--- src/rtl/branch_pred_pkg.sv ---
// Shared types for the dynamic branch predictor.
//   bp_ctr_t    : 2-bit saturating direction counter
//   btb_entry_t : one direct-mapped BTB entry (valid, tag, target, ctr)
package branch_pred_pkg;

  typedef logic [1:0] bp_ctr_t;

  localparam bp_ctr_t BP_SNT = 2'b00;  // strongly not taken
  localparam bp_ctr_t BP_WNT = 2'b01;  // weakly not taken
  localparam bp_ctr_t BP_WT  = 2'b10;  // weakly taken
  localparam bp_ctr_t BP_ST  = 2'b11;  // strongly taken

  // Width of pc[31:2]; the real tag is narrower and is zero-extended into this field.
  localparam int unsigned BP_TAG_MAX_W = 30;

  typedef struct packed {
    logic                    valid;
    logic [BP_TAG_MAX_W-1:0] tag;
    logic [31:0]             target;
    bp_ctr_t                 ctr;
  } btb_entry_t;

endpackage

--- src/rtl/branch_pred_sat_ctr2.sv ---
// Next-state function of a 2-bit saturating counter.
//   i_ctr : current counter value
//   i_inc : 1 = count up (taken), 0 = count down (not taken)
//   o_ctr : next counter value, saturating at BP_SNT and BP_ST
module branch_pred_sat_ctr2
  import branch_pred_pkg::*;
(
  input  bp_ctr_t i_ctr,
  input  logic    i_inc,
  output bp_ctr_t o_ctr
);

  always_comb begin
    o_ctr = i_ctr;
    if (i_inc) begin
      if (i_ctr != BP_ST) o_ctr = i_ctr + 2'd1;
    end else begin
      if (i_ctr != BP_SNT) o_ctr = i_ctr - 2'd1;
    end
  end

endmodule

--- src/rtl/branch_pred.sv ---
// Dynamic branch predictor: direct-mapped BTB with a 2-bit counter per entry.
//   CLK, nRST          : clock, asynchronous active-low reset
//   pc_if              : IF-stage PC to look up (combinational)
//   pred_hit/taken/target : lookup result for pc_if
//   upd_*              : resolved-branch report from EX/MEM
//   mispredict, correct_pc : flush request and redirect PC (combinational)
//   mispred_cnt        : running misprediction count
module branch_pred
  import branch_pred_pkg::*;
#(
  parameter int unsigned ENTRIES = 16
) (
  input  logic        CLK,
  input  logic        nRST,
  input  logic [31:0] pc_if,
  output logic        pred_hit,
  output logic        pred_taken,
  output logic [31:0] pred_target,
  input  logic        upd_en,
  input  logic [31:0] upd_pc,
  input  logic        upd_taken,
  input  logic [31:0] upd_target,
  input  logic        upd_pred_taken,
  input  logic [31:0] upd_pred_target,
  output logic        mispredict,
  output logic [31:0] correct_pc,
  output logic [31:0] mispred_cnt
);

  localparam int unsigned INDEX_W = $clog2(ENTRIES);
  localparam int unsigned TAG_W   = 30 - INDEX_W;

  btb_entry_t  r_btb [ENTRIES];
  logic [31:0] r_mispred_cnt;

  // Lookup path
  logic [INDEX_W-1:0]      w_idx;
  logic [BP_TAG_MAX_W-1:0] w_tag_if;
  btb_entry_t              w_rd;

  assign w_idx    = pc_if[INDEX_W+1:2];
  assign w_tag_if = BP_TAG_MAX_W'(pc_if[31:INDEX_W+2]);
  assign w_rd     = r_btb[w_idx];

  always_comb begin
    pred_hit    = w_rd.valid && (w_rd.tag == w_tag_if);
    pred_taken  = pred_hit && w_rd.ctr[1];
    pred_target = pred_hit ? w_rd.target : 32'd0;
  end

  // Resolution path
  always_comb begin
    mispredict = upd_en && ((upd_taken != upd_pred_taken) ||
                            (upd_taken && upd_pred_taken && (upd_target != upd_pred_target)));
    correct_pc = upd_taken ? upd_target : upd_pc + 32'd4;
  end

  // Update path
  logic [INDEX_W-1:0]      w_uidx;
  logic [BP_TAG_MAX_W-1:0] w_tag_upd;
  btb_entry_t              w_ue;
  logic                    w_upd_hit;
  bp_ctr_t                 w_ctr_next;

  assign w_uidx    = upd_pc[INDEX_W+1:2];
  assign w_tag_upd = BP_TAG_MAX_W'(upd_pc[31:INDEX_W+2]);
  assign w_ue      = r_btb[w_uidx];
  assign w_upd_hit = w_ue.valid && (w_ue.tag == w_tag_upd);

  branch_pred_sat_ctr2 u_sat_ctr2 (
    .i_ctr (w_ue.ctr),
    .i_inc (upd_taken),
    .o_ctr (w_ctr_next)
  );

  // Byte-offset bits are never used for indexing or tagging.
  logic w_unused_bits;
  assign w_unused_bits = ^{pc_if[1:0], upd_pc[1:0]};

  always_ff @(posedge CLK or negedge nRST) begin
    if (!nRST) begin
      for (int i = 0; i < int'(ENTRIES); i++) begin
        r_btb[i] <= '{valid: 1'b0, tag: '0, target: 32'd0, ctr: BP_WNT};
      end
    end else if (upd_en) begin
      if (w_upd_hit) begin
        r_btb[w_uidx].ctr <= w_ctr_next;
        if (upd_taken) r_btb[w_uidx].target <= upd_target;
      end else if (upd_taken) begin
        // Allocate on taken miss, evicting any aliasing occupant.
        r_btb[w_uidx] <= '{valid: 1'b1, tag: w_tag_upd, target: upd_target, ctr: BP_WT};
      end
    end
  end

  always_ff @(posedge CLK or negedge nRST) begin
    if (!nRST) begin
      r_mispred_cnt <= 32'd0;
    end else if (mispredict) begin
      r_mispred_cnt <= r_mispred_cnt + 32'd1;
    end
  end

  assign mispred_cnt = r_mispred_cnt;

  // TAG_W documents the real tag width; storage uses the zero-extended field.
  logic [TAG_W-1:0] w_unused_tag;
  assign w_unused_tag = upd_pc[31:INDEX_W+2];

endmodule

--- config.mk ---
export PLATFORM = asap7
export DESIGN_NAME = branch_pred
export DESIGN_NICKNAME = d
export VERILOG_FILES = /design/src/rtl/branch_pred_pkg.sv /design/src/rtl/branch_pred_sat_ctr2.sv /design/src/rtl/branch_pred.sv
export SDC_FILE = /design/constraint.sdc
export NUM_CORES = 2
export LEC_CHECK = 0
export BUFFER_PORTS_ARGS = -buffer_cell BUFx2_ASAP7_75t_R
export CAP_MARGIN = 20
export CORE_UTILIZATION = 30
export CORNER = BC
export CTS_CLUSTER_SIZE = 24
export DETAILED_ROUTE_END_ITERATION = 8
export GPL_TIMING_DRIVEN = 0
export PLACE_DENSITY_LB_ADDON = 0.2
export SETUP_SLACK_MARGIN = 10.0
export SLEW_MARGIN = 20
export SYNTH_ARGS = -nofsm -noshare
export SYNTH_HDL_FRONTEND = slang
export SYNTH_SLANG_ARGS = --single-unit
--- constraint.sdc ---
# times in ps, capacitances in fF
create_clock -name CLK -period 341 [get_ports CLK]
set_input_delay 34.1 -clock CLK [delete_from_list [all_inputs] [get_ports CLK]]
set_output_delay 34.1 -clock CLK [all_outputs]
set_load 1 [all_outputs]
# --- After elaboration in Yosys (flattened, before gate mapping) ---
# Cells that the tools add are included.
op_classes:
  add_sub_neg: 4
  bitwise_logic: 2
  mux: 23
  n_lt_le_gt_ge: 3
  n_reduce_logical: 11
  eq_ne: 5
op_table:
  columns: ["op", "n"]
  rows:
  - ["$bwmux 1040", 3]
  - ["$mux 1040", 3]
  - ["$demux 65 s4", 3]
  - ["$bmux 65 s4", 2]
  - ["$mux 65", 5]
  - ["$mux 32", 2]
  - ["$eq 30x26->1", 2]
  - ["$mux 34", 1]
  - ["$add 32x1->32 const B", 1]
  - ["$add 32x3->32 const B", 1]
  - ["$ne 32x32->1", 1]
  - ["$ge 5x5->1 const B", 2]
  - ["$not 4->5", 2]
  - ["$mux 2", 4]
  - ["$logic_and 1x1->1", 7]
  - ["$lt 5x1->1 const B", 1]
  - ["$reduce_bool 2->1", 2]
  - ["$add 2x1->2 const B", 1]
  - ["$ne 2x2->1 const B", 1]
  - ["$reduce_and 2->1", 1]
  - ["$sub 2x1->2 const B", 1]
  - ["$logic_or 1x1->1", 1]
  - ["$ne 1x1->1", 1]
totals:
  reg_bits: 1072
  wordCells: 113
  input_bits: 133
  out_inout_bits: 99

# --- Longest topological paths before layout ---
depth:
  depth_word: 11
  depth_mapped: 17
  depth_no_buf: 10

# --- Hierarchy ---
# Synthesis repeated with hierarchy kept, for this count alone.
unflattened:
  hier_cells: 7017
  hier_area_um2: 913.743
by_module_without_submodules:
  columns: ["module", "area_each_um2", "instances", "cells_each", "seq_area_each_um2"]
  rows:
  - ["branch_pred", 913.422, 1, 7014, 382.113]
  - ["branch_pred_sat_ctr2", 0.321, 1, 3, 0.000]

# --- Worst setup path before layout ---
# No wires, ideal clock.
synth_path:
  path_type: "input to output"
  start: "input port upd_pc[3]"
  end: "output port correct_pc[31]"
  arrival_ps: 343.3
  cell_stages: 14
  n_path_buf: 4
  t_required_ps: 306.9
  path_slack_ps: -36.4
  cell_sequence: "BUFx6f BUFx12f BUFx6f BUFx6f AND4x2 AND3x1 AND3x2 AND4x1 AND4x1 AND3x1 AND3x1 AND4x1 XOR2x1 OA21x2"
synth_via:
  elab_chain_len: 2
synth_rtl:
  columns: ["element", "line", "source"]
  rows:
  - ["from (decl)", "branch_pred.sv:20", "input logic [31:0] upd_pc,"]
  - ["$add 32x3->32", "branch_pred.sv:55", "correct_pc = upd_taken ? upd_target : upd_pc + 32'd4;"]
  - ["$mux 32", "branch_pred.sv:55", null]
  - ["to (decl)", "branch_pred.sv:26", "output logic [31:0] correct_pc,"]
# Every way passes these cells.

# --- Worst setup path in the final report ---
layout_path:
  start: "input port pc_if[3]"
  end: "output port pred_target[2]"
layout_via:
  elab_chain_len: 7
layout_rtl:
  columns: ["element", "line", "source"]
  rows:
  - ["from (decl)", "branch_pred.sv:15", "input logic [31:0] pc_if,"]
  - ["$not 4->5 (implied by the code) *", "branch_pred.sv:43", "assign w_rd = r_btb[w_idx];"]
  - ["$bmux 65 s4 *", "branch_pred.sv:43", null]
  - ["$mux 65 (implied by the code) * (2 in series)", "branch_pred.sv:43", null]
  - ["$eq 30x26->1", "branch_pred.sv:46", "pred_hit = w_rd.valid && (w_rd.tag == w_tag_if);"]
  - ["$logic_and 1x1->1", "branch_pred.sv:46", null]
  - ["$mux 32 *", "branch_pred.sv:48", "pred_target = pred_hit ? w_rd.target : 32'd0;"]
  - ["to (decl)", "branch_pred.sv:18", "output logic [31:0] pred_target,"]
# Every way passes the cells marked *; elsewhere a longest branch is shown, timed or not. The select of a mux whose other input is x is not followed.

==> summary.md <==
| Metric | Value |
|---|---|
| Failing checks | `negative setup slack` |
| Post-synthesis cell type count | `between 40 and 50` |
| Main synth FF type | `DFFASRHQNx1` |
| Num rows | `201` |
| Design area | `1070 µm²` |
| Sequential area share after synthesis | `0.428` |
| CP most frequent cell | `BUFx2` |
| Core Region | `2960 µm²` |
| Antenna viol nets, final | `0` |
| Fin crit period | `489 ps` |
| H-Tree Depth | `2` |
| Die area | `3200 µm²` |
| Crit path DAT | `~450 ps` |
| Detailed Routing Iterations Pass 1 | `8` |
| R2r endpoint | `r_btb[910]` |
| Worst slew pin tran | `253 ps` |
| Pre-CTS WS | `-165 ps` |
| Synthesized area per cell | `0.131 µm²` |
| Reg-to-reg startpoint | `r_btb[302]` |
| Buffers on Ports | `185` |
| Max Freq | `2050 MHz` |
| Commonest cells post-synth | `1008 x DFFASRHQNx1, 969 x AO21x1, 722 x INVx1, 683 x NAND2x1, 668 x OA211x2` |
| Largest net degree at the start of global routing | `105` |
| Critical path endpoint category | `primary output` |
| Worst vdd rail ir drop | `0.00887 V` |
| Final setup margin | `-148 ps` |
| Pins Over Slew Limit | `0` |
| Max Cap Violations | `0` |
| Area post-placement | `approximately 980 µm²` |
| Ys async rst share | `1.00` |
| Post-Syn Area | `between 800 and 900 µm²` |
| YS warnings | `1` |
| Final Setup Violations | `between 500 and 600` |
| CTS root buffer | `BUFx16f` |
| Worst R2R Path Depth | `17` |
| Post-synth top area cell | `DFFASRHQNx1` |
| Wirelength, routed | `roughly 46 mm` |
| CP max FO | `10` |
| Worst clock skew | `14.0 ps` |
| Clock sink count | `1008` |
| Top post-synthesis cells by area | `DFFASRHQNx1 43%, AO21x1 9.5%, OA211x2 8.7%, NAND2x1 6.7%, AND3x1 5.3%` |
| Cell count along the critical path | `16` |
| Worst skew pair latency | `91 ps` |
| Status | `finished, violations left` |
| Routed WL per cell | `5.07 µm` |
| # diodes | `0` |
| Vias | `about 84000` |
| CTS clk-pin slew, worst paths | `13 ps` |
| Hold WS | `5.30 ps` |
| Worst setup path start | `pc_if[3]` |
| Filler cells | `14600` |
| Crit Path Class | `input pin to primary output` |
| Critical path data required time | `approximately 300 ps` |
| Total CTS buffers | `about 60` |
| Global route total overflow | `0` |
| Final Cycle Share | `1.43` |
| Crit path launch type | `input pin` |
| Hold Path Class | `input pin to async pin` |
| Worst path slowest cell | `OA211x2` |
| Vias in the first global route | `65600` |
| Top-count cell post-synth | `DFFASRHQNx1` |
| DIE WIDTH | `between 50 and 60 µm` |
| Rel. slew slack | `0.211` |
| Slowest stage delay, CP | `44 ps` |
| Post-layout nets | `around 8600` |
| Final Hold Viols | `0` |
| Initial cell density of the core | `0.302` |
| Crit path buf inv count | `7` |
| Gate Count Post-Synth | `6802` |
| HPWL Detailed | `approximately 32 mm` |
| Layout area overhead | `19.3%` |
| First DRT Iteration DRCs | `2404` |
| Delay-heaviest family, CP | `buffers and inverters` |
| Global-route wire length before repair | `57.6 mm` |
| Post-synth top area share | `0.428` |
| P_leak | `643 nW` |
| Via density | `between 9 and 10` |
| RSZ-0062 raised after global routing | `yes` |
| Share of layout cells above drive strength 1 | `0.308` |
| DRC Markers | `0` |
| PwrDens | `13400 nW/µm²` |
| Overall Power | `14.2 mW` |
| Critical path endpoint | `pred_target[2]` |
| CTS tree | `built` |
| Reg2reg setup slack | `-86 ps` |
| Die Span Y | `56.6 µm` |
| Cell Chain, Critical Path | `BUFx2 > INVx1 > BUFx2 > BUFx2 > OA211x2 > OR3x1 > AND3x1 > NOR2x1 > OAI22x1 > AO21x1 > OR4x1 > NOR3x2 > BUFx6f > BUFx12f > OA21x2 > BUFx3` |
| Io pins | `232` |
| CTS max path bufs | `3` |
| Total GRT Usage | `0.163` |
| GPL Wtd Cong | `0.717` |
| Synthesis-stage register bit count | `1008` |
layout by cell type, fill, tap and decap left out, types with 9 or more instances in the layout:
| master | synthesis | routed |
|---|---|---|
| AO21x2 | 82 | 87 |
| BUFx8 | 0 | 13 |
| AND2x2 | 247 | 243 |
| OA21x2 | 80 | 80 |
| INVx1 | 722 | 720 |
| OA22x2 | 12 | 12 |
| XNOR2x2 | 77 | 77 |
| OR4x1 | 32 | 32 |
| OAI22x1 | 15 | 15 |
| AO22x1 | 11 | 11 |
| DFFASRHQNx1 | 1008 | 1008 |
| AND3x1 | 537 | 530 |
| BUFx4f | 10 | 16 |
| BUFx16f | 0 | 14 |
| AOI21x1 | 105 | 105 |
| AND4x1 | 26 | 24 |
| BUFx3 | 54 | 169 |
| XOR2x2 | 31 | 31 |
| AO221x1 | 10 | 10 |
| BUFx6f | 19 | 136 |
| OR3x1 | 277 | 277 |
| AO21x1 | 969 | 964 |
| BUFx2 | 568 | 785 |
| OA211x2 | 668 | 668 |
| NAND2x2 | 16 | 23 |
| BUFx24 | 0 | 59 |
| NOR2x2 | 9 | 13 |
| NAND2x1 | 683 | 677 |
| OAI21x1 | 34 | 34 |
| TIEHIx1 | 1 | 1008 |
| OR5x1 | 10 | 9 |
| NOR2x1 | 425 | 421 |
| BUFx12f | 8 | 112 |
worst min-delay path by stage:
stage,from,end,depth (start not counted)
2_1_floorplan,nRST,r_btb[0],0
3_3_place_gp,r_btb[195],r_btb[195],1
3_5_place_dp,r_btb[195],r_btb[195],1
4_1_cts,upd_pc[24],r_btb[377],4
5_1_grt,nRST,mispred_cnt[26],5
6_report,nRST,mispred_cnt[26],5
worst min-delay path: cells and delay by family:
family                 cells  cell delay, ps
buffers and inverters      5              64
layer usage:
metal,vias up,part of all wire,wire length [µm],global-route usage
M5,154,0.063,2890,0.0614
M6,29,0.0038,176,0.00291
M4,1480,0.17,7750,0.0865
M2,48200,0.31,14200,0.337
M7,-,0.0011,52,0.00195
M3,9400,0.46,21000,0.316
M1,25100,-,-,-
cell families after synthesis:
logic type / Yosys count / share of synthesized area
other: 1 / 0.0000489
XOR/XNOR: 109 / 0.0196
adder cells (fa/ha/maj): 2 / 0.000294
AND/OR/NAND/NOR: 2280 / 0.227
AO/OA/AOI/OAI: 2019 / 0.232
buffers and inverters: 1383 / 0.0938
flip-flops: 1008 / 0.428
what timing repair did:
action / in CTS / in global routing
pin swaps: 35 / 41
setup buffers: 118 / 73
setup endpoints to repair: 530 / 622
endpoints found under the hold margin: 655 / 15
resized for setup: 221 / 221
cloned: 33 / 24
hold buffers: 145 / 1
per-stage QoR:
step	utilization	instances	setup TNS (ps)
global placement	0.330	8599	-1162510
CTS	0.355	9018	-26480
finish	0.360	9089	-39592
floorplan	-	7809	-4224
global route	0.360	9089	-36997
detailed placement	0.332	8612	-65243
flip-flops by register name, summed over array words and instances (netlist names):
| signal | cells |
|---|---|
| r_btb | 976 |
| mispred_cnt | 32 |
layout make-up:
class / instances / area [µm²] / area share
timing repair buffer: 569 / 62.9 / 0.0590
inverter: 724 / 31.7 / 0.0297
multi-input combinational: 4411 / 430 / 0.403
clock buffer: 93 / 30.7 / 0.0288
tie: 1008 / 44.1 / 0.0413
clock inverter: 18 / 3.05 / 0.00286
tap: 605 / 17.6 / 0.0165
sequential: 1008 / 382 / 0.358
buffer: 653 / 64.3 / 0.0603
power breakdown:
part / internal, mW / total (mW) / switching, mW
logic: 1.93 / 4.06 / 2.13
registers: 4.93 / 5.62 / 0.692
clock network: 2.73 / 4.57 / 1.84
total: 9.59 / 14.2 / 4.66
(Power assumes the default switching activity.)
